The PDK used here is ASAP7 with modified .lib files: the timing, capacitance and power values were changed, while the .lef, .gds and wire RC files are unchanged. All results below are for the modified .lib, and differ from what the original PDK gives.

==> config.mk <==
export PLATFORM = asap7
export DESIGN_NAME = alu_seq_responder
export DESIGN_NICKNAME = d
export VERILOG_FILES = /design/src/rtl/alu_seq_responder.sv
export SDC_FILE = /design/constraint.sdc
export NUM_CORES = 1
export LEC_CHECK = 0
export BUFFER_PORTS_ARGS = -buffer_cell BUFx2_ASAP7_75t_R
export CELL_PAD_IN_SITES_DETAIL_PLACEMENT = 1
export CELL_PAD_IN_SITES_GLOBAL_PLACEMENT = 1
export CORE_ASPECT_RATIO = 0.5
export CORE_UTILIZATION = 43
export CORNER = WC
export CTS_BUF_LIST = BUFx16f_ASAP7_75t_R
export DETAILED_ROUTE_END_ITERATION = 8
export GPL_TIMING_DRIVEN = 0
export PLACE_DENSITY_LB_ADDON = 0.1
export SYNTH_ARGS = -nofsm -noshare
export SYNTH_HDL_FRONTEND = slang
export SYNTH_SLANG_ARGS = --single-unit
export TNS_END_PERCENT = 100
export WC_NLDM_LIB_FILES = /design/modified/asap7sc7p5t_AO_RVT_SS_nldm_211120.lib /design/modified/asap7sc7p5t_INVBUF_RVT_SS_nldm_220122.lib /design/modified/asap7sc7p5t_OA_RVT_SS_nldm_211120.lib /design/modified/asap7sc7p5t_SIMPLE_RVT_SS_nldm_211120.lib /design/modified/asap7sc7p5t_SEQ_RVT_SS_nldm_220123.lib
==> constraint.sdc <==
# times in ps, capacitances in fF
create_clock -name clk -period 1393 [get_ports clk]
set_input_delay 139.3 -clock clk [delete_from_list [all_inputs] [get_ports clk]]
set_output_delay 139.3 -clock clk [all_outputs]
set_load 5 [all_outputs]
==> src/rtl/alu_seq_responder.sv <==
// Single-request ALU responder: valid/ready request in, valid/ready response out, shift-add multiply.
// Define ALU_FLAGS_EN to add the registered {carry, overflow, zero} out_flags port.
module alu_seq_responder #(
  parameter int N = 8,
  localparam int CNT_W = $clog2(N + 1)
) (
  input  logic         clk,
  input  logic         rst,
  input  logic         in_valid,
  output logic         in_ready,
  input  logic [N-1:0] in_a,
  input  logic [N-1:0] in_b,
  input  logic [2:0]   in_op,
  output logic         out_valid,
  input  logic         out_ready,
  output logic [N-1:0] out_data,
  output logic         busy
`ifdef ALU_FLAGS_EN
  ,
  output logic [2:0]   out_flags
`endif
);

  typedef enum logic [1:0] {IDLE, EXEC, DONE} state_t;

  localparam logic [2:0] OP_ADD = 3'd0;
  localparam logic [2:0] OP_SUB = 3'd1;
  localparam logic [2:0] OP_AND = 3'd2;
  localparam logic [2:0] OP_OR  = 3'd3;
  localparam logic [2:0] OP_XOR = 3'd4;
  localparam logic [2:0] OP_SHL = 3'd5;
  localparam logic [2:0] OP_MUL = 3'd6;

  localparam logic [CNT_W-1:0] LAST_STEP = CNT_W'(N - 1);
  localparam logic [CNT_W-1:0] SHIFT_LIM = CNT_W'(N);

  state_t           state_q;
  logic             in_ready_q;
  logic             out_valid_q;
  logic             busy_q;
  logic [N-1:0]     out_data_q;
  logic [N-1:0]     a_q;
  logic [N-1:0]     b_q;
  logic [2:0]       op_q;
  logic [CNT_W-1:0] cnt_q;
  logic [2*N-1:0]   acc_q;
  logic [2*N-1:0]   mcand_q;

  logic [N-1:0]     alu_res_d;
  logic [2*N-1:0]   mul_sum_d;
  logic [CNT_W-1:0] shamt;

  assign shamt = b_q[CNT_W-1:0];

  always_comb begin
    alu_res_d = '0;
    case (op_q)
      OP_ADD:  alu_res_d = a_q + b_q;
      OP_SUB:  alu_res_d = a_q - b_q;
      OP_AND:  alu_res_d = a_q & b_q;
      OP_OR:   alu_res_d = a_q | b_q;
      OP_XOR:  alu_res_d = a_q ^ b_q;
      OP_SHL:  alu_res_d = (shamt >= SHIFT_LIM) ? '0 : (a_q << shamt);
      default: alu_res_d = '0;
    endcase
  end

  // During MUL, b_q shifts right so bit 0 is always the current multiplier bit.
  assign mul_sum_d = acc_q + (b_q[0] ? mcand_q : '0);

`ifdef ALU_FLAGS_EN
  logic [2:0] flags_q;
  logic       alu_carry_d;
  logic       alu_ovf_d;
  logic       mul_carry_d;

  // MSB carry-out recovered from operand and sum MSBs: cout = a&b | (a|b)&~s.
  always_comb begin
    alu_carry_d = 1'b0;
    alu_ovf_d   = 1'b0;
    case (op_q)
      OP_ADD: begin
        alu_carry_d = (a_q[N-1] & b_q[N-1]) | ((a_q[N-1] | b_q[N-1]) & ~alu_res_d[N-1]);
        alu_ovf_d   = (a_q[N-1] == b_q[N-1]) && (alu_res_d[N-1] != a_q[N-1]);
      end
      OP_SUB: begin
        alu_carry_d = (a_q[N-1] & ~b_q[N-1]) | ((a_q[N-1] | ~b_q[N-1]) & ~alu_res_d[N-1]);
        alu_ovf_d   = (a_q[N-1] != b_q[N-1]) && (alu_res_d[N-1] != a_q[N-1]);
      end
      default: ;
    endcase
  end

  assign mul_carry_d = |mul_sum_d[2*N-1:N];
  assign out_flags   = flags_q;
`endif

  always_ff @(posedge clk) begin
    if (rst) begin
      state_q     <= IDLE;
      in_ready_q  <= 1'b1;
      out_valid_q <= 1'b0;
      busy_q      <= 1'b0;
      out_data_q  <= '0;
      a_q         <= '0;
      b_q         <= '0;
      op_q        <= OP_ADD;
      cnt_q       <= '0;
      acc_q       <= '0;
      mcand_q     <= '0;
`ifdef ALU_FLAGS_EN
      flags_q     <= '0;
`endif
    end else begin
      case (state_q)
        IDLE: begin
          if (in_valid) begin
            a_q        <= in_a;
            b_q        <= in_b;
            op_q       <= in_op;
            mcand_q    <= {{N{1'b0}}, in_a};
            acc_q      <= '0;
            cnt_q      <= '0;
            state_q    <= EXEC;
            in_ready_q <= 1'b0;
            busy_q     <= 1'b1;
          end
        end
        EXEC: begin
          if (op_q == OP_MUL) begin
            acc_q   <= mul_sum_d;
            mcand_q <= mcand_q << 1;
            b_q     <= b_q >> 1;
            if (cnt_q == LAST_STEP) begin
              out_data_q  <= mul_sum_d[N-1:0];
              state_q     <= DONE;
              out_valid_q <= 1'b1;
              cnt_q       <= '0;
`ifdef ALU_FLAGS_EN
              flags_q     <= {mul_carry_d, 1'b0, (mul_sum_d[N-1:0] == '0)};
`endif
            end else begin
              cnt_q <= cnt_q + CNT_W'(1);
            end
          end else begin
            out_data_q  <= alu_res_d;
            state_q     <= DONE;
            out_valid_q <= 1'b1;
`ifdef ALU_FLAGS_EN
            flags_q     <= {alu_carry_d, alu_ovf_d, (alu_res_d == '0)};
`endif
          end
        end
        DONE: begin
          // Return to IDLE only; a new request is taken on a later edge.
          if (out_ready) begin
            state_q     <= IDLE;
            out_valid_q <= 1'b0;
            busy_q      <= 1'b0;
            in_ready_q  <= 1'b1;
          end
        end
        default: begin
          state_q     <= IDLE;
          in_ready_q  <= 1'b1;
          out_valid_q <= 1'b0;
          busy_q      <= 1'b0;
        end
      endcase
    end
  end

  assign in_ready  = in_ready_q;
  assign out_valid = out_valid_q;
  assign out_data  = out_data_q;
  assign busy      = busy_q;

endmodule
==> asap7_excerpts/config.mk <==
# Some lines of asap7/config.mk
# The design's config.mk overrides what is set with ?=.
export DONT_USE_CELLS          = *x1p*_ASAP7* *xp*_ASAP7*
export DONT_USE_CELLS          += SDF* ICG*
export IO_PLACER_H             ?= M4
export IO_PLACER_V             ?= M5
export MIN_ROUTING_LAYER       ?= M2
export MIN_CLK_ROUTING_LAYER   ?= M4
export MAX_ROUTING_LAYER       ?= M7
==> asap7_excerpts/tech.lef <==
# Some lines of asap7/lef/asap7_tech_1x_201209.lef
LAYER M1
  TYPE ROUTING ;
  DIRECTION VERTICAL ;
  PITCH 0.036 ;
  WIDTH 0.018 ;
END M1
LAYER M2
  TYPE ROUTING ;
  DIRECTION HORIZONTAL ;
  WIDTH 0.018 ;
  PITCH 0.045 0.036 ;
END M2
LAYER M3
  TYPE ROUTING ;
  DIRECTION VERTICAL ;
  PITCH 0.036 ;
  WIDTH 0.018 ;
END M3
LAYER M4
  TYPE ROUTING ;
  DIRECTION HORIZONTAL ;
  PITCH 0.048 ;
  WIDTH 0.024 ;
END M4
LAYER M5
  TYPE ROUTING ;
  DIRECTION VERTICAL ;
  PITCH 0.048 ;
  WIDTH 0.024 ;
END M5
LAYER M6
  TYPE ROUTING ;
  DIRECTION HORIZONTAL ;
  PITCH 0.064 ;
  WIDTH 0.032 ;
END M6
LAYER M7
  TYPE ROUTING ;
  DIRECTION VERTICAL ;
  PITCH 0.064 ;
  WIDTH 0.032 ;
  TYPE ROUTING ;
  DIRECTION VERTICAL ;
END M7
# Some lines of asap7/lef/asap7sc7p5t_28_R_1x_220121a.lef
SITE asap7sc7p5t
  CLASS CORE ;
  SIZE 0.054 BY 0.270 ;
END asap7sc7p5t
==> asap7_excerpts/setRC.tcl <==
# Some lines of asap7/setRC.tcl
# kohm/um and fF/um, for estimates until the routed wires are extracted.
set_layer_rc -layer M2 -resistance 4.62311E-02 -capacitance 1.84542E-01
set_layer_rc -layer M3 -resistance 3.63251E-02 -capacitance 1.53955E-01
set_layer_rc -layer M4 -resistance 2.03083E-02 -capacitance 1.89434E-01
set_layer_rc -layer M5 -resistance 1.93005E-02 -capacitance 1.71593E-01
set_layer_rc -layer M6 -resistance 1.18619E-02 -capacitance 1.76146E-01
set_layer_rc -layer M7 -resistance 1.25311E-02 -capacitance 1.47030E-01
set_wire_rc -signal -resistance 3.23151E-02 -capacitance 1.73323E-01
set_wire_rc -clock -resistance 5.13971E-02 -capacitance 1.44549E-01
==> asap7_excerpts/modified/cells.lib <==
/* Modified .lib (not the original ASAP7 values) */
/* Excerpt of the modified library that the flow read. Cells: for some kinds of gate, the type with
   the most instances after synthesis of the first run. It also covers part of the worst setup path
   after layout of the first run. Some of that path's arcs have their delay table, with only the
   index points near the path's slews and loads. Of an arc's conditions, only those that set its
   delay on the path are kept. The other tables are samples, cut to their first index points. All
   files have the units and conditions of the first. Everything else is left out. */
/* /design/modified/asap7sc7p5t_AO_RVT_SS_nldm_211120.lib (modified) */
library (asap7sc7p5t_AO_RVT_SS_nldm_211120) {
  delay_model : table_lookup;
  capacitive_load_unit (1,ff);
  leakage_power_unit : "1pW";
  time_unit : "1ps";
  voltage_unit : "1V";
  nom_voltage : 0.63;
  lu_table_template (delay_template_7x7_x1) {
    variable_1 : input_net_transition;
    variable_2 : total_output_net_capacitance;
  }
  cell (AO21x1_ASAP7_75t_R) {
    area : 0.08748;
    leakage_power () {
      value : 3111.36;
    }
    pin (Y) {
      direction : output;
      function : "(A1 * A2) + (B)";
      timing () {
        related_pin : "B";
        timing_sense : positive_unate;
        timing_type : combinational;
        when : "(!A1 * A2)";
        cell_fall (delay_template_7x7_x1) {
          index_1 ("40, 80");
          index_2 ("0.72, 1.44");
          values ( \
            "66.9365, 74.7705", \
            "78.4163, 86.8182" \
          );
        }
      }
    }
    pin (A1) {
      direction : input;
      capacitance : 0.519651;
      rise_capacitance : 0.519651;
      fall_capacitance : 0.512131;
    }
    pin (A2) {
      direction : input;
      capacitance : 0.533535;
      rise_capacitance : 0.533294;
      fall_capacitance : 0.533535;
    }
    pin (B) {
      direction : input;
      capacitance : 0.534432;
      rise_capacitance : 0.530594;
      fall_capacitance : 0.534432;
    }
  }
}
/* /design/modified/asap7sc7p5t_INVBUF_RVT_SS_nldm_220122.lib (modified) */
library (asap7sc7p5t_INVBUF_RVT_SS_nldm_211120) {
  lu_table_template (delay_template_7x7_x1) {
    variable_1 : input_net_transition;
    variable_2 : total_output_net_capacitance;
  }
  power_lut_template (power_template_7x7_x1) {
    variable_1 : input_transition_time;
    variable_2 : total_output_net_capacitance;
  }
  cell (BUFx2_ASAP7_75t_R) {
    area : 0.0729;
    leakage_power () {
      value : 2338.52;
    }
    pin (Y) {
      direction : output;
      function : "A";
      internal_power () {
        related_pin : "A";
        rise_power (power_template_7x7_x1) {
          index_1 ("5, 10");
          index_2 ("1.44, 2.88");
          values ( \
            "0.146519, 0.153193", \
            "0.144494, 0.150944" \
          );
        }
      }
    }
    pin (A) {
      direction : input;
      capacitance : 0.420395;
      rise_capacitance : 0.420395;
      fall_capacitance : 0.420291;
    }
  }
  cell (BUFx6f_ASAP7_75t_R) {
    area : 0.1458;
    pin (Y) {
      direction : output;
      function : "A";
      timing () {
        related_pin : "A";
        timing_sense : positive_unate;
        timing_type : combinational;
        cell_fall (delay_template_7x7_x1) {
          index_1 ("40, 80, 160");
          index_2 ("2.88, 5.76");
          values ( \
            "52.4625, 57.4714", \
            "67.3564, 72.7419", \
            "87.004, 92.9543" \
          );
        }
      }
    }
    pin (A) {
      direction : input;
      capacitance : 0.928969;
      rise_capacitance : 0.928969;
      fall_capacitance : 0.927957;
    }
  }
  cell (INVx1_ASAP7_75t_R) {
    area : 0.04374;
    leakage_power () {
      value : 1004.16;
    }
    pin (Y) {
      direction : output;
      function : "!A";
      timing () {
        related_pin : "A";
        timing_sense : negative_unate;
        timing_type : combinational;
        cell_rise (delay_template_7x7_x1) {
          index_1 ("20, 40, 80");
          index_2 ("0.72, 1.44");
          values ( \
            "21.1419, 27.84", \
            "28.0331, 37.2884", \
            "37.1546, 50.0421" \
          );
        }
      }
    }
    pin (A) {
      direction : input;
      capacitance : 0.410924;
      rise_capacitance : 0.410924;
      fall_capacitance : 0.41046;
    }
  }
}
/* /design/modified/asap7sc7p5t_OA_RVT_SS_nldm_211120.lib (modified) */
library (asap7sc7p5t_OA_RVT_SS_nldm_211120) {
  lu_table_template (delay_template_7x7_x1) {
    variable_1 : input_net_transition;
    variable_2 : total_output_net_capacitance;
  }
  power_lut_template (power_template_7x7_x1) {
    variable_1 : input_transition_time;
    variable_2 : total_output_net_capacitance;
  }
  cell (OA211x2_ASAP7_75t_R) {
    area : 0.11664;
    leakage_power () {
      value : 3411.97;
    }
    pin (Y) {
      direction : output;
      function : "(A1 * B * C) + (A2 * B * C)";
      internal_power () {
        related_pin : "C";
        when : "(!A1 * A2 * B)";
        rise_power (power_template_7x7_x1) {
          index_1 ("5, 10, 20");
          index_2 ("1.44, 2.88");
          values ( \
            "0.118247, 0.121346", \
            "0.117691, 0.120799", \
            "0.116712, 0.120067" \
          );
        }
      }
    }
    pin (A1) {
      direction : input;
      capacitance : 0.325813;
      rise_capacitance : 0.324039;
      fall_capacitance : 0.325813;
    }
    pin (A2) {
      direction : input;
      capacitance : 0.34661;
      rise_capacitance : 0.34661;
      fall_capacitance : 0.346286;
    }
    pin (B) {
      direction : input;
      capacitance : 0.262758;
      rise_capacitance : 0.262758;
      fall_capacitance : 0.259153;
    }
    pin (C) {
      direction : input;
      capacitance : 0.270112;
      rise_capacitance : 0.270112;
      fall_capacitance : 0.265154;
    }
  }
  cell (OAI22x1_ASAP7_75t_R) {
    area : 0.1458;
    pin (Y) {
      direction : output;
      function : "(!A1 * !A2) + (!B1 * !B2)";
      timing () {
        related_pin : "B1";
        timing_sense : negative_unate;
        timing_type : combinational;
        when : "(A1 * A2 * !B2)";
        cell_rise (delay_template_7x7_x1) {
          index_1 ("20, 40, 80");
          index_2 ("0.72, 1.44");
          values ( \
            "37.2678, 45.3207", \
            "44.9943, 53.9421", \
            "55.9278, 66.7328" \
          );
        }
      }
    }
    pin (A1) {
      direction : input;
      capacitance : 0.710189;
      rise_capacitance : 0.704519;
      fall_capacitance : 0.710189;
    }
    pin (A2) {
      direction : input;
      capacitance : 0.809849;
      rise_capacitance : 0.809849;
      fall_capacitance : 0.808402;
    }
    pin (B1) {
      direction : input;
      capacitance : 0.648125;
      rise_capacitance : 0.648125;
      fall_capacitance : 0.64632;
    }
    pin (B2) {
      direction : input;
      capacitance : 0.747698;
      rise_capacitance : 0.747698;
      fall_capacitance : 0.73975;
    }
  }
}
/* /design/modified/asap7sc7p5t_SIMPLE_RVT_SS_nldm_211120.lib (modified) */
library (asap7sc7p5t_SIMPLE_RVT_SS_nldm_211120) {
  lu_table_template (delay_template_7x7_x1) {
    variable_1 : input_net_transition;
    variable_2 : total_output_net_capacitance;
  }
  cell (AND2x2_ASAP7_75t_R) {
    area : 0.08748;
    leakage_power () {
      value : 2958.58;
    }
    pin (Y) {
      direction : output;
      function : "(A * B)";
      timing () {
        related_pin : "A";
        timing_sense : positive_unate;
        timing_type : combinational;
        cell_rise (delay_template_7x7_x1) {
          index_1 ("5, 10");
          index_2 ("1.44, 2.88, 5.76");
          values ( \
            "37.681, 45.2365, 58.5439", \
            "39.5799, 47.1316, 60.4484" \
          );
        }
      }
    }
    pin (A) {
      direction : input;
      capacitance : 0.460921;
      rise_capacitance : 0.460921;
      fall_capacitance : 0.450269;
    }
    pin (B) {
      direction : input;
      capacitance : 0.5051;
      rise_capacitance : 0.504585;
      fall_capacitance : 0.5051;
    }
  }
  cell (FAx1_ASAP7_75t_R) {
    area : 0.20412;
    leakage_power () {
      value : 6610.36;
    }
    pin (CON) {
      direction : output;
      function : "(!A * !B) + (!A * !CI) + (!B * !CI)";
      timing () {
        related_pin : "A";
        timing_sense : negative_unate;
        timing_type : combinational;
        when : "(!B * CI)";
        cell_fall (delay_template_7x7_x1) {
          index_1 ("40, 80, 160, 320");
          index_2 ("0.72, 1.44");
          values ( \
            "38.7333, 46.9996", \
            "48.9597, 58.7297", \
            "63.7433, 76.2783", \
            "83.5899, 100.499" \
          );
        }
      }
    }
    pin (SN) {
      direction : output;
      function : "(A * B * !CI) + (A * !B * CI) + (!A * B * CI) + (!A * !B * !CI)";
    }
    pin (A) {
      direction : input;
      capacitance : 1.32832;
      rise_capacitance : 1.32832;
      fall_capacitance : 1.32571;
    }
    pin (B) {
      direction : input;
      capacitance : 1.45342;
      rise_capacitance : 1.45261;
      fall_capacitance : 1.45342;
    }
    pin (CI) {
      direction : input;
      capacitance : 1.10292;
      rise_capacitance : 1.09929;
      fall_capacitance : 1.10292;
    }
  }
  cell (NAND2x1_ASAP7_75t_R) {
    area : 0.08748;
    leakage_power () {
      value : 1387.06;
    }
    pin (Y) {
      direction : output;
      function : "(!A) + (!B)";
      timing () {
        related_pin : "A";
        timing_sense : negative_unate;
        timing_type : combinational;
        cell_rise (delay_template_7x7_x1) {
          index_1 ("5, 10");
          index_2 ("0.72, 1.44, 2.88");
          values ( \
            "25.8145, 33.9999, 50.0259", \
            "28.65, 36.9057, 52.9982" \
          );
        }
      }
    }
    pin (A) {
      direction : input;
      capacitance : 0.776915;
      rise_capacitance : 0.776915;
      fall_capacitance : 0.749633;
    }
    pin (B) {
      direction : input;
      capacitance : 0.776533;
      rise_capacitance : 0.776456;
      fall_capacitance : 0.776533;
    }
  }
  cell (NOR2x1_ASAP7_75t_R) {
    area : 0.08748;
    leakage_power () {
      value : 1528.36;
    }
    pin (Y) {
      direction : output;
      function : "(!A * !B)";
      timing () {
        related_pin : "A";
        timing_sense : negative_unate;
        timing_type : combinational;
        cell_rise (delay_template_7x7_x1) {
          index_1 ("5, 10");
          index_2 ("0.72, 1.44");
          values ( \
            "25.2399, 33.6566", \
            "28.194, 36.6731" \
          );
        }
      }
    }
    pin (A) {
      direction : input;
      capacitance : 0.639339;
      rise_capacitance : 0.620903;
      fall_capacitance : 0.639339;
    }
    pin (B) {
      direction : input;
      capacitance : 0.649845;
      rise_capacitance : 0.649845;
      fall_capacitance : 0.648673;
    }
  }
  cell (OR3x1_ASAP7_75t_R) {
    area : 0.08748;
    leakage_power () {
      value : 1634.37;
    }
    pin (Y) {
      direction : output;
      function : "(A) + (B) + (C)";
      timing () {
        related_pin : "C";
        timing_sense : positive_unate;
        timing_type : combinational;
        cell_fall (delay_template_7x7_x1) {
          index_1 ("40, 80");
          index_2 ("0.72, 1.44, 2.88");
          values ( \
            "100.423, 111.507, 129.592", \
            "112.282, 123.799, 142.324" \
          );
        }
      }
    }
    pin (A) {
      direction : input;
      capacitance : 0.455819;
      rise_capacitance : 0.455819;
      fall_capacitance : 0.455204;
    }
    pin (B) {
      direction : input;
      capacitance : 0.424049;
      rise_capacitance : 0.418576;
      fall_capacitance : 0.424049;
    }
    pin (C) {
      direction : input;
      capacitance : 0.424482;
      rise_capacitance : 0.417067;
      fall_capacitance : 0.424482;
    }
  }
  cell (XNOR2x2_ASAP7_75t_R) {
    area : 0.16038;
    leakage_power () {
      value : 6461.52;
    }
    pin (Y) {
      direction : output;
      function : "(A * B) + (!A * !B)";
    }
    pin (A) {
      direction : input;
      capacitance : 0.893169;
      rise_capacitance : 0.892363;
      fall_capacitance : 0.893169;
    }
    pin (B) {
      direction : input;
      capacitance : 0.850203;
      rise_capacitance : 0.850203;
      fall_capacitance : 0.765912;
    }
  }
  cell (XOR2x2_ASAP7_75t_R) {
    area : 0.16038;
    pin (Y) {
      direction : output;
      function : "(A * !B) + (!A * B)";
      timing () {
        related_pin : "A";
        timing_sense : negative_unate;
        timing_type : combinational;
        when : "B";
        cell_rise (delay_template_7x7_x1) {
          index_1 ("40, 80, 160");
          index_2 ("1.44, 2.88");
          values ( \
            "106.155, 116.991", \
            "122.34, 133.168", \
            "144.918, 155.761" \
          );
        }
      }
    }
    pin (A) {
      direction : input;
      capacitance : 0.838782;
      rise_capacitance : 0.775672;
      fall_capacitance : 0.838782;
    }
    pin (B) {
      direction : input;
      capacitance : 0.892144;
      rise_capacitance : 0.892144;
      fall_capacitance : 0.88422;
    }
  }
}
/* /design/modified/asap7sc7p5t_SEQ_RVT_SS_nldm_220123.lib (modified) */
library (asap7sc7p5t_SEQ_RVT_SS_nldm_220123) {
  lu_table_template (delay_template_7x7) {
    variable_1 : input_net_transition;
    variable_2 : total_output_net_capacitance;
  }
  power_lut_template (passive_power_template_7x1) {
    variable_1 : input_transition_time;
  }
  cell (DFFHQNx1_ASAP7_75t_R) {
    area : 0.2916;
    leakage_power () {
      value : 4816.81;
    }
    pin (QN) {
      direction : output;
      function : "IQN";
      timing () {
        related_pin : "CLK";
        timing_sense : non_unate;
        timing_type : rising_edge;
        cell_fall (delay_template_7x7) {
          index_1 ("20, 40, 80");
          index_2 ("0.72, 1.44, 2.88, 5.76");
          values ( \
            "129.412, 143.861, 166.623, 199.775", \
            "141.299, 155.741, 178.508, 211.666", \
            "159.812, 174.238, 196.996, 230.15" \
          );
        }
      }
    }
    pin (CLK) {
      direction : input;
      capacitance : 0.339445;
      rise_capacitance : 0.339391;
      fall_capacitance : 0.339445;
      internal_power () {
        when : "(!D * !QN)";
        fall_power (passive_power_template_7x1) {
          index_1 ("5, 10, 20");
          values ( \
            "0.455815, 0.453691, 0.449553" \
          );
        }
      }
    }
    pin (D) {
      direction : input;
      capacitance : 0.398792;
      rise_capacitance : 0.398792;
      fall_capacitance : 0.394179;
    }
    ff (IQN,IQNN) {
      clocked_on : "CLK";
      next_state : "!D";
    }
  }
}
Results with the modified .lib:
Cells and area after synthesis of the first run, for the excerpt's cell types
{"cell_type": "DFFHQNx1", "count": 52, "total_area_um2": 15.163}
{"cell_type": "INVx1", "count": 48, "total_area_um2": 2.100}
{"cell_type": "BUFx2", "count": 47, "total_area_um2": 3.426}
{"cell_type": "OA211x2", "count": 41, "total_area_um2": 4.782}
{"cell_type": "AO21x1", "count": 34, "total_area_um2": 2.974}
{"cell_type": "OR3x1", "count": 34, "total_area_um2": 2.974}
{"cell_type": "NAND2x1", "count": 32, "total_area_um2": 2.799}
{"cell_type": "NOR2x1", "count": 21, "total_area_um2": 1.837}
{"cell_type": "AND2x2", "count": 19, "total_area_um2": 1.662}
{"cell_type": "XNOR2x2", "count": 12, "total_area_um2": 1.925}
{"cell_type": "FAx1", "count": 6, "total_area_um2": 1.225}
{"cell_type": "XOR2x2", "count": 6, "total_area_um2": 0.962}
{"cell_type": "BUFx6f", "count": 4, "total_area_um2": 0.583}
{"cell_type": "OAI22x1", "count": 3, "total_area_um2": 0.437}
{"cell_type": "types not in the excerpt (31)", "count": 135, "total_area_um2": 16.315}
{"cell_type": "all cells", "count": 494, "total_area_um2": 59.166}

Worst setup path after layout of the first run, arc by arc
Extracted parasitics: loads include the wires, and delays are computed at the effective capacitance, not at the whole load.
{"block": "layout_path_start", "path_type": "register to register", "launch_clock_arrival_ps": 84.7}
{"cell_type": "DFFHQNx1", "arc": "CLK->QN", "edge_in_out": "rise->fall", "wire_delay_in_ps": 0.0, "in_slew_ps": 26.3, "fanout": 2, "load_fF": 1.75, "cell_delay_ps": 152.4, "out_arrival_ps": 237.1}
{"cell_type": "BUFx6f", "arc": "A->Y", "edge_in_out": "fall->fall", "wire_delay_in_ps": 0.2, "in_slew_ps": 76.2, "fanout": 2, "load_fF": 1.90, "cell_delay_ps": 64.1, "out_arrival_ps": 301.4}
{"cell_type": "OR3x1", "arc": "B->Y", "edge_in_out": "fall->fall", "wire_delay_in_ps": 0.2, "in_slew_ps": 19.9, "fanout": 4, "load_fF": 2.23, "cell_delay_ps": 112.6, "out_arrival_ps": 414.2}
{"cell_type": "OR3x1", "arc": "C->Y", "edge_in_out": "fall->fall", "wire_delay_in_ps": 0.2, "in_slew_ps": 72.6, "fanout": 1, "load_fF": 0.39, "cell_delay_ps": 104.8, "out_arrival_ps": 519.2}
{"cell_type": "OA211x2", "arc": "B->Y", "edge_in_out": "fall->fall", "wire_delay_in_ps": 0.0, "in_slew_ps": 35.9, "fanout": 3, "load_fF": 2.80, "cell_delay_ps": 119.9, "out_arrival_ps": 639.1}
{"cell_type": "OR2x2", "arc": "B->Y", "edge_in_out": "fall->fall", "wire_delay_in_ps": 0.6, "in_slew_ps": 54.6, "fanout": 1, "load_fF": 0.81, "cell_delay_ps": 93.1, "out_arrival_ps": 732.9}
{"cell_type": "MAJx2", "arc": "C->Y", "edge_in_out": "fall->fall", "wire_delay_in_ps": 0.1, "in_slew_ps": 34.3, "fanout": 1, "load_fF": 0.85, "cell_delay_ps": 59.4, "out_arrival_ps": 792.4}
{"cell_type": "OAI22x1", "arc": "B1->Y", "edge_in_out": "fall->rise", "wire_delay_in_ps": 0.1, "in_slew_ps": 23.1, "fanout": 1, "load_fF": 1.39, "cell_delay_ps": 46.1, "out_arrival_ps": 838.5}
{"cell_type": "FAx1", "arc": "A->CON", "edge_in_out": "rise->fall", "wire_delay_in_ps": 0.1, "in_slew_ps": 84.0, "fanout": 1, "load_fF": 0.47, "cell_delay_ps": 46.3, "out_arrival_ps": 884.9}
{"cell_type": "INVx1", "arc": "A->Y", "edge_in_out": "fall->rise", "wire_delay_in_ps": 0.0, "in_slew_ps": 56.1, "fanout": 1, "load_fF": 1.37, "cell_delay_ps": 41.3, "out_arrival_ps": 926.2}
{"cell_type": "FAx1", "arc": "A->CON", "edge_in_out": "rise->fall", "wire_delay_in_ps": 0.1, "in_slew_ps": 48.5, "fanout": 1, "load_fF": 0.98, "cell_delay_ps": 44.1, "out_arrival_ps": 970.4}
{"cell_type": "XOR2x2", "arc": "A->Y", "edge_in_out": "fall->rise", "wire_delay_in_ps": 0.1, "in_slew_ps": 61.1, "fanout": 2, "load_fF": 1.07, "cell_delay_ps": 111.9, "out_arrival_ps": 1082.3}
{"cell_type": "OR3x1", "arc": "C->Y", "edge_in_out": "rise->rise", "wire_delay_in_ps": 0.1, "in_slew_ps": 33.4, "fanout": 1, "load_fF": 1.10, "cell_delay_ps": 65.5, "out_arrival_ps": 1147.9}
{"cell_type": "AOI21x1", "arc": "A1->Y", "edge_in_out": "rise->fall", "wire_delay_in_ps": 0.0, "in_slew_ps": 45.0, "fanout": 2, "load_fF": 2.25, "cell_delay_ps": 51.7, "out_arrival_ps": 1199.7}
{"cell_type": "AO21x1", "arc": "B->Y", "edge_in_out": "fall->fall", "wire_delay_in_ps": 0.4, "in_slew_ps": 75.7, "fanout": 1, "load_fF": 0.87, "cell_delay_ps": 78.9, "out_arrival_ps": 1279.0}
{"cell_type": "OR4x1", "arc": "B->Y", "edge_in_out": "fall->fall", "wire_delay_in_ps": 0.1, "in_slew_ps": 30.7, "fanout": 1, "load_fF": 1.75, "cell_delay_ps": 134.3, "out_arrival_ps": 1413.4}
{"cell_type": "AO32x1", "arc": "B1->Y", "edge_in_out": "fall->fall", "wire_delay_in_ps": 0.4, "in_slew_ps": 70.1, "fanout": 1, "load_fF": 0.48, "cell_delay_ps": 99.8, "out_arrival_ps": 1513.6}
{"block": "layout_capture", "arrival_ps": 1513.6, "required_time_ps": 1468.8, "slack_ps": -44.8}

Results with the modified .lib:
==> results of run 1 <==
[per-layer routing]
layer  wire [um]  track usage (%)
M2           690             25.2
M3           680             18.0
M4           125             2.38
M5            28             1.61
M6             0                0
M7             0                0
[sequential cells by signal (all words and copies together), names as in the netlist]
signal / flops
a_q: 8
acc_q: 8
b_q: 8
mcand_q: 8
out_data: 8
cnt_q: 4
op_q: 3
state_q: 2
busy: 1
in_ready: 1
out_valid: 1
[report_power, final]
group          switching [mW]  internal (mW)  leakage, nW
logic                  0.0229         0.0254          982
registers             0.00167         0.0391          216
clock network          0.0128         0.0222         53.9
total                  0.0374         0.0867         1250
[layout by cell type (no fill, tap or decap), types with 4 or more instances in the layout]
cell type	synthesis	routed
XOR2x2	6	6
BUFx6f	4	6
BUFx16f	0	5
FAx1	6	6
OR2x2	17	17
AND4x1	4	4
DFFHQNx1	52	52
BUFx3	7	18
AO21x1	34	34
AO32x1	7	7
NAND2x1	32	32
AOI21x1	9	9
NOR2x1	21	21
AOI211x1	10	10
BUFx2	47	76
XNOR2x2	12	12
MAJx2	5	5
INVx1	48	48
OAI21x1	7	7
AND2x2	19	19
OR3x1	34	34
OA211x2	41	41
AND3x1	7	7
OA21x2	25	25
[cell type report]
class,count,share of cell area [%]
multi-input combinational,330,55.3
sequential,52,22.8
buffer,58,7.24
timing repair buffer,45,5.31
inverter,51,3.45
tap,60,2.63
clock buffer,5,2.41
clock inverter,3,0.834
[logic make-up (layout without fill, tap and decap cells)]
logic type               after synthesis  count (layout)
AO/OA/AOI/OAI                        153             153
XOR/XNOR                              22              22
adder cells (fa/ha/maj)               11              11
buffers and inverters                112             162
flip-flops                            52              52
AND/OR/NAND/NOR                      144             144
[through the flow]
stage	area, sq um	hold WS (ps)	TNS, ps	instances
6_report	66.4	112	-44.8	604
5_1_grt	66.4	115	-82.5	604
4_1_cts	65.9	111	-66.7	599
3_5_place_dp	63.3	153	-284	586
3_3_place_gp	63.3	154	-240	586
2_1_floorplan	59.2	149	-44.5	494
[cells in the mapped netlist (2+ instances only)]
| cell type | count |
|---|---|
| BUFx2 | 47 |
| OA222x2 | 3 |
| NOR2x1 | 21 |
| AO21x2 | 2 |
| OA211x2 | 41 |
| OA31x2 | 2 |
| AO32x1 | 7 |
| XNOR2x2 | 12 |
| AOI21x1 | 9 |
| OR4x1 | 2 |
| OR2x2 | 17 |
| NAND2x1 | 32 |
| INVx1 | 48 |
| OAI21x1 | 7 |
| AND4x1 | 4 |
| NAND3x1 | 2 |
| DFFHQNx1 | 52 |
| MAJx2 | 5 |
| AOI211x1 | 10 |
| BUFx3 | 7 |
| OA21x2 | 25 |
| NOR3x1 | 2 |
| AO221x1 | 2 |
| OR3x1 | 34 |
| FAx1 | 6 |
| AND3x1 | 7 |
| AO21x1 | 34 |
| XNOR2x1 | 3 |
| XOR2x2 | 6 |
| BUFx4f | 3 |
| AO31x2 | 3 |
| INVx2 | 2 |
| AND2x2 | 19 |
| BUFx6f | 4 |
| AND5x1 | 2 |
| OAI22x1 | 3 |
[worst reg2reg max path, delay by kind of cell, from the launching register on]
family | cells | stage delay [ps]
AO/OA/AOI/OAI | 5 | 397
AND/OR/NAND/NOR | 5 | 512
buffers and inverters | 2 | 106
adder cells (fa/ha/maj) | 3 | 150
XOR/XNOR | 1 | 112
flip-flops | 1 | 152
[repair_timing]
action	in CTS	in global routing
setup buffers	7	7
gates resized for setup	2	2
setup endpoints to repair	4	4
pin swaps	7	12
[path summary, 6_finish.rpt]
path | endpoint | slack, ps | cells after the start
hold / removal | b_q[3] | 112 | 2
hold reg to reg | out_data[3] | 161 | 1
setup reg to reg | out_data[7] | -45 | 16
setup / recovery | out_data[7] | -45 | 16
==> run metrics, run 1 <==
Syn Area/Cell 0.120 sq um; mapped cell area 59.2 sq um; Clock Pin Slew Worst Setup and Hold Paths 26 ps; utilization after layout 49.6%; max-slew violation count 0; Final HPWL DP 1170 um; Die Area 191 sq um; final hold violation count 0; #FFs+latches synth 52; ys async rst share 0%; RSZ-0062 raised after global routing yes; Initial Util 44.2%; CP Launch Point b_q[0]; simple-gate portion of the synthesized area 22.1%; failing checks setup timing; Mapped Nets 523; cts hold-fix bufs 0; min-delay worst type in -> reg; CP Cell Sequence BUFx6f > OR3x1 > OR3x1 > OA211x2 > OR2x2 > MAJx2 > OAI22x1 > FAx1 > INVx1 > FAx1 > XOR2x2 > OR3x1 > AOI21x1 > AO21x1 > OR4x1 > AO32x1; Residual DRC 0; CTS H-tree lvls 2; number of port buffers 32; Clk Latency, worst-skew pair 86 ps; Num CTS Buffers 5; first-pass GRT wire length 2310 um; Worst Max-Slew Pin Slew 232 ps; post-route ant nets 0; RR Startpoint b_q[0]; Crit path arrival time 1514 ps; Ys Warns 1; layout cell share with drive strength beyond 1 46.5%; Wirelength per Cell 2.52 um; Synth top area share 25.6%; combinational family with the most area after synthesis compound AO/OA/AOI/OAI gates; TritonCTS Sinks 52; Leak 1250 nW; compound-cell area share of the yosys netlist 30.7%; Final Power 125 uW; Chip Height 10.3 um; P per Cell Area 1890 nW/um^2; VDD IR max 669 uV; CTS tree done; Final nets 572; clock period minus worst slack 1438 ps; pre-CTS WS -183 ps; CTS Root Cell BUFx16f; status finished, violations left; Layout fillers 939; ANT cells 0; Syn Inst Count 494; Die Wd 18.6 um; post-synthesis adder-cell area fraction 3.18%; relative slew slack 27.5%; Hold Crit Start rst; register area share after synthesis 25.6%; # rows 30; Detailed Routing Iterations Pass 1 3; via/cell ratio 7.69; CORE AREA 134 sq um; crit start category flip-flop; critical path's top delay family simple AND/OR/NAND/NOR gates; register area 15.2 sq um; Post-Route WL 1530 um; Overflow after GRT 0; required time of the critical path 1469 ps; WS Path Type reg -> reg; Clock Skews 5.76 ps; via count 4642; Crit. End Element flip-flop; Max Clk Rate 0.696 GHz; max incr delay on CP 152 ps; Longest Clk Path Bufs 2; WP buf/inv 2; Period Utilization, post-route 103%; post-synth cell types 45; top cells by area, synth DFFHQNx1, OA211x2, BUFx2; Yosys top cell by area DFFHQNx1; XOR/XNOR share of the synthesized area 6.06%; multi-input combinational cell area 36.7 sq um; Max FO, Critical Path 4; Max Cap Viol 0; Final WS setup -44.8 ps; Area Overhead vs Synth 12.3%; vias in the first global route 4244; First DRT Iteration DRCs 113; RePlAce Congestion 0.595; Overall Global Routing Usage 9.72%; final-report setup violation count 1; CP dominant cell by count OR3x1; slowest stage cell, crit path DFFHQNx1; io pins 34; top_reg_cell synth DFFHQNx1; largest net degree at the start of global routing 20
(Power assumes the default switching activity.)
==> run 2: changes to the inputs <==
--- a/config.mk
+++ b/config.mk
@@ -5,6 +5,7 @@
 export SDC_FILE = /design/constraint.sdc
 export NUM_CORES = 1
 export LEC_CHECK = 0
+export ABC_AREA = 1
 export BUFFER_PORTS_ARGS = -buffer_cell BUFx2_ASAP7_75t_R
 export CELL_PAD_IN_SITES_DETAIL_PLACEMENT = 1
 export CELL_PAD_IN_SITES_GLOBAL_PLACEMENT = 1
Results with the modified .lib:
==> run 2 against run 1 <==
The flow now finishes without violations; routed wire length shrank 3.1%; total power shrank 5.2%; sequential power is essentially flat; clock skew shrank 0.22 ps; cell area shrank 3.9%; fmax grew 8.6%; register-to-register slack gained 110 ps.
==> run metrics, run 2 <==
Num CTS Buffers 5 (unchanged); status finished clean; required time of the critical path 1448 ps (-21 ps); Chip Height 10.2 um (-0.97%); Synth top cells by count INVx1, OA21x2, DFFHQNx1; Longest Clk Path Bufs 2 (unchanged); Ys Warns 1 (unchanged); RSZ-0062 raised after global routing no; First DRT Iteration DRCs 49 (-57%); Area Overhead vs Synth 10.6%; CTS H-tree lvls 2 (unchanged); layout cell share with drive strength beyond 1 39.1% (-7.4 points); vias in the first global route 4178 (-1.6%); Syn Inst Count 516 (+4.5%); ys async rst share 0% (unchanged); CP Cell Sequence BUFx3 > INVx2 > AND3x1 > INVx1 > AOI21x1 > OA21x2 > BUFx3 > AO21x1 > AO32x1 > BUFx2 > FAx1 > INVx1 > FAx1 > XOR2x2 > OR3x1 > AO21x1 > AND4x1 > OAI21x1 > AND2x2; Synth top area share 26.3% (+0.63 points); Detailed Routing Iterations Pass 1 4 (+1); Crit. End Element flip-flop; Fin Setup TNS 0 ps (+44.8 ps); share of total power in combinational logic 36.3% (-3.0 points); Post-Route WL 1480 um (-3.1%); via/cell ratio 7.43 (-3.4%); Final Power 119 uW (-5.2%); Crit path arrival time 1379 ps (-135 ps); final hold violation count 0 (unchanged); Mapped Nets 545 (+4.2%); register area 15.2 sq um (unchanged); via count 4583 (-1.3%); CTS Root Cell BUFx16f; WS Path Type reg -> reg; final-report setup violation count 0 (-1); P per Cell Area 1860 nW/um^2 (-1.3%); cts hold-fix bufs 0 (unchanged); # Post-CTS Setup Buffers 0 (-7); most common cell after layout, fill and taps aside BUFx2; number of port buffers 33 (+3.1%); Yosys top cell by area DFFHQNx1; Max Clk Rate 0.755 GHz (+8.6%); top cells by area, synth DFFHQNx1, OA21x2, AO21x1; Syn Area/Cell 0.112 sq um (-6.6%); Worst Max-Slew Pin Slew 198 ps (-33.9 ps); commonest cells after routing, fill and taps aside BUFx2, INVx1, OA21x2; io pins 34 (unchanged); Max Cap Viol 0 (unchanged); post-route ant nets 0 (unchanged); ANT cells 0 (unchanged); Initial Util 43.7% (-0.50 points); RePlAce Congestion 0.643 (+8.0%); Clock Skews 5.53 ps (-0.223 ps); Final HPWL DP 1170 um (-0.66%); CTS tree done; pre-CTS WS 29.3 ps (+212 ps); max-slew violation count 0 (unchanged); slowest stage cell, crit path DFFHQNx1; Clock Pin Slew Worst Setup and Hold Paths 25 ps (about the same); max incr delay on CP 139 ps (-13 ps); Sequential Power Share 34.7% (+2.0 points); CORE AREA 132 sq um (-1.3%); count leader, synth INVx1; Final nets 585 (+2.3%); min-delay worst type in -> reg; #FFs+latches synth 52 (unchanged); TritonCTS Sinks 52 (unchanged); Die Wd 18.4 um (-1.1%); crit start category flip-flop; Residual DRC 0 (unchanged); first-pass GRT wire length 2240 um (-3.1%); Clk Latency, worst-skew pair 86 ps (about the same); CTS resizes 0 (-2); Int Pwr 80.8 uW (-6.7%); post-synth cell types 39 (-13%); # rows 30 (unchanged); top_reg_cell synth DFFHQNx1; VDD IR max 716 uV (+6.9%); Final WS setup 68.7 ps (+113 ps); switching part of the total 31.0% (+1.2 points); Period Utilization, post-route 95.1% (-8.1 points); largest net degree at the start of global routing 18 (-10%); Wirelength per Cell 2.39 um (-5.2%); Die Area 187 sq um (-2.0%); mapped cell area 57.7 sq um (-2.4%); Net Switching 36.9 uW (-1.5%); register area share after synthesis 26.3% (+0.63 points); Max FO, Critical Path 10 (+6); relative slew slack 38.1% (+11 points); Leak 1180 nW (-5.9%); Layout fillers 960 (+2.2%); multi-input combinational cell area 34.7 sq um (-5.6%); Overall Global Routing Usage 9.80% (+0.079 points); clock share of power 29.0% (+1.0 points); Overflow after GRT 0 (unchanged); clock period minus worst slack 1324 ps (-113 ps)
## run 2: worst max-delay path, delay by kind of cell, from the launching register on
kind / cells / cell delay [ps]
AND/OR/NAND/NOR: 4 / 264
XOR/XNOR: 1 / 99
buffers and inverters: 6 / 336
adder cells (fa/ha/maj): 2 / 89
flip-flops: 1 / 139
AO/OA/AOI/OAI: 6 / 362
## run 2: cell families (layout without fill, tap and decap cells)
| group | count (synthesis) | after routing | share of synthesized area, % |
|---|---|---|---|
| flops | 52 | 52 | 26.3 |
| fa+ha+maj | 8 | 8 | 2.58 |
| xor+xnor | 6 | 6 | 1.67 |
| simple gates | 140 | 140 | 22.7 |
| compound gates | 178 | 178 | 33.1 |
| buf+inv | 132 | 173 | 13.8 |
## run 2: final timing paths
check                endpoint  slack (ps)  startpoint  cells past startpoint
setup reg to reg  out_data[7]          69      b_q[0]                     19
hold / removal     mcand_q[5]         123     in_a[5]                      3
hold reg to reg      cnt_q[3]         156    cnt_q[3]                      2
setup / recovery  out_data[7]          69      b_q[0]                     19
## run 2: final cells by class
type / count / share of cell area, %
multi-input cells: 332 / 54.3
flip-flops and latches: 52 / 23.7
well taps: 60 / 2.74
clock buffers: 5 / 2.51
repair buffers: 33 / 3.77
plain buffers: 57 / 7.19
inverters: 75 / 5.27
clock inverters: 3 / 0.457
## run 2: routing by layer
metal	global-route usage, %	wire length, um	vias up	share of wire (%)
M7	0	0	-	0
M6	0	0	0	0
M5	1.78	36	2	2.4
M4	1.82	94	38	6.4
M3	17.9	634	223	43
M2	25.9	712	2557	48
M1	-	-	1763	-
## run 2: per-stage QoR
stage	util (%)	std cells	area, sq um	hold WS (ps)
3_3_place_gp	46.9	609	61.9	154
4_1_cts	48.3	617	63.8	119
6_report	48.3	617	63.9	123
2_1_floorplan	-	516	57.7	149
5_1_grt	48.3	617	63.9	121
3_5_place_dp	46.9	609	61.9	155
## run 2: power groups by stage
stage / clock network [mW] / registers [mW] / logic, mW
after floorplan: 0 / 0.0420 / 0.0362
after global placement: 0 / 0.0424 / 0.0427
after detailed placement: 0 / 0.0424 / 0.0430
after CTS: 0.0346 / 0.0413 / 0.0431
after global routing: 0.0360 / 0.0414 / 0.0453
final: 0.0344 / 0.0413 / 0.0431
==> run 3: changes to the inputs <==
--- a/config.mk
+++ b/config.mk
@@ -10,10 +10,11 @@
 export CELL_PAD_IN_SITES_DETAIL_PLACEMENT = 1
 export CELL_PAD_IN_SITES_GLOBAL_PLACEMENT = 1
 export CORE_ASPECT_RATIO = 0.5
-export CORE_UTILIZATION = 43
+export CORE_UTILIZATION = 47
 export CORNER = WC
 export CTS_BUF_LIST = BUFx16f_ASAP7_75t_R
 export DETAILED_ROUTE_END_ITERATION = 8
+export GPL_ROUTABILITY_DRIVEN = 0
 export GPL_TIMING_DRIVEN = 0
 export PLACE_DENSITY_LB_ADDON = 0.1
 export SYNTH_ARGS = -nofsm -noshare
==> constraint.sdc (replaced) <==
# times in ps, capacitances in fF
create_clock -name clk -period 1500 [get_ports clk]
set_input_delay 150 -clock clk [delete_from_list [all_inputs] [get_ports clk]]
set_output_delay 150 -clock clk [all_outputs]
set_load 5 [all_outputs]
Results with the modified .lib:
==> run 3 against run 2 <==
Worst hold slack better by 9.5 ps; clock-buffer cell count stayed put; flip-flop and latch count stayed put; sequential share of layout area is 0.087 points higher; die area is 7.2% lower; routed wire length is 1.9% lower.
==> run metrics, run 3 (synthesized netlist as in run 2, its figures left out) <==
status finished clean; Layout fillers 888 (-7.5%); Residual DRC 0 (unchanged); Final nets 585 (unchanged); WS Path Type reg -> reg; required time of the critical path 1553 ps (+106 ps); Fin Setup TNS 0 ps (unchanged); multi-input combinational cell area 34.6 sq um (-0.17%); Crit path arrival time 1398 ps (+19 ps); Initial Util 48.9% (+5.2 points); Die Wd 17.7 um (-3.9%); largest net degree at the start of global routing 17 (-1); Crit. End Element flip-flop; register area 15.2 sq um (unchanged); Clk Latency, worst-skew pair 85 ps (about the same); Overflow after GRT 0 (unchanged); CTS resizes 0 (unchanged); relative slew slack 40.6% (+2.5 points); Leak 1170 nW (-0.26%); Longest Clk Path Bufs 2 (unchanged); ANT cells 0 (unchanged); number of port buffers 33 (unchanged); Period Utilization, post-route 89.7% (-5.4 points); crit start category flip-flop; VDD IR max 701 uV (-2.1%); via count 4585 (+0.044%); CTS H-tree lvls 2 (unchanged); via/cell ratio 7.48 (+0.70%); Die Area 174 sq um (-7.2%); CTS tree done; # rows 28 (-6.7%); Chip Height 9.84 um (-3.5%); Max Clk Rate 0.744 GHz (-1.5%); final hold violation count 0 (unchanged); Max FO, Critical Path 10 (unchanged); # Post-CTS Setup Buffers 0 (unchanged); Clock Skews 5.29 ps (-0.240 ps); commonest cells after routing, fill and taps aside BUFx2, INVx1, OA21x2; Overall Global Routing Usage 10.2% (+0.37 points); TritonCTS Sinks 52 (unchanged); cts hold-fix bufs 0 (unchanged); Wirelength per Cell 2.36 um (-1.3%); min-delay worst type in -> reg; max-slew violation count 0 (unchanged); First DRT Iteration DRCs 72 (+47%); most common cell after layout, fill and taps aside BUFx2; Num CTS Buffers 5 (unchanged); Worst Max-Slew Pin Slew 190 ps (-8.00 ps); Post-Route WL 1450 um (-1.9%); Clock Pin Slew Worst Setup and Hold Paths 25 ps (about the same); io pins 34 (unchanged); CTS Root Cell BUFx16f; first-pass GRT wire length 2210 um (-1.1%); P per Cell Area 1720 nW/um^2 (-7.5%); utilization after layout 53.9% (+5.6 points); final-report setup violation count 0 (unchanged); CORE AREA 118 sq um (-11%); post-route ant nets 0 (unchanged); clock period minus worst slack 1345 ps (+20.6 ps); Detailed Routing Iterations Pass 1 4 (unchanged); Final HPWL DP 1140 um (-1.8%); Max Cap Viol 0 (unchanged); RSZ-0062 raised after global routing no; vias in the first global route 4191 (+0.31%); Area Overhead vs Synth 10.2%; layout cell share with drive strength beyond 1 38.8% (-0.36 points)
## run 3: cell type report
type / count / area share, %
sequential: 52 / 23.8
clock inverter: 3 / 0.390
multi-input combinational: 332 / 54.4
tap: 56 / 2.57
buffer: 57 / 7.22
timing repair buffer: 33 / 3.78
clock buffer: 5 / 2.52
inverter: 75 / 5.27
## run 3: per-stage QoR
step                instance area [sq um]  worst slack [ps]  hold WS, ps  std cells  total power, mW
floorplan                            57.7               269          149        516           0.0727
global placement                     61.8               148          155        605           0.0789
detailed placement                   61.8               148          156        605           0.0793
CTS                                  63.6               152          131        613            0.110
global route                         63.6              91.9          133        613            0.113
finish                               63.6               155          133        613            0.110
## run 3: per-layer routing
metal / global-route usage [%] / vias to the layer above / wire, um / part of all wire, %
M3: 18.9 / 264 / 637 / 44
M5: 1.50 / 0 / 27 / 1.9
M7: 0 / - / 0 / 0
M6: 0 / 0 / 0 / 0
M2: 26.1 / 2526 / 640 / 44
M1: - / 1762 / - / -
M4: 2.78 / 33 / 142 / 9.8
## run 3: path summary, 6_finish.rpt
kind,start,slack [ps],end,cells after the start
setup / recovery,b_q[0],155,out_data[7],18
hold / removal,in_a[5],133,mcand_q[5],3
setup reg to reg,b_q[0],155,out_data[7],18
hold reg to reg,cnt_q[3],155,cnt_q[3],2
## run 3: power breakdown
part | switching [mW] | internal (mW) | total (mW) | leakage, nW
logic | 0.0205 | 0.0187 | 0.0401 | 907
clock network | 0.0110 | 0.0199 | 0.0310 | 49.4
registers | 0.00196 | 0.0362 | 0.0384 | 218
## run 3: critical path, stage by stage (launching register included)
cell      delay [ps]
DFFHQNx1         138
BUFx3             79
INVx1             85
NAND2x1          107
AOI21x1           49
OA21x2            77
BUFx3             48
AO21x1            57
AO32x1            80
BUFx2             52
FAx1              36
INVx1             40
FAx1              52
XOR2x2           100
OR3x1             95
AO21x1            82
AND4x1            54
OAI21x1           27
AND2x2            54
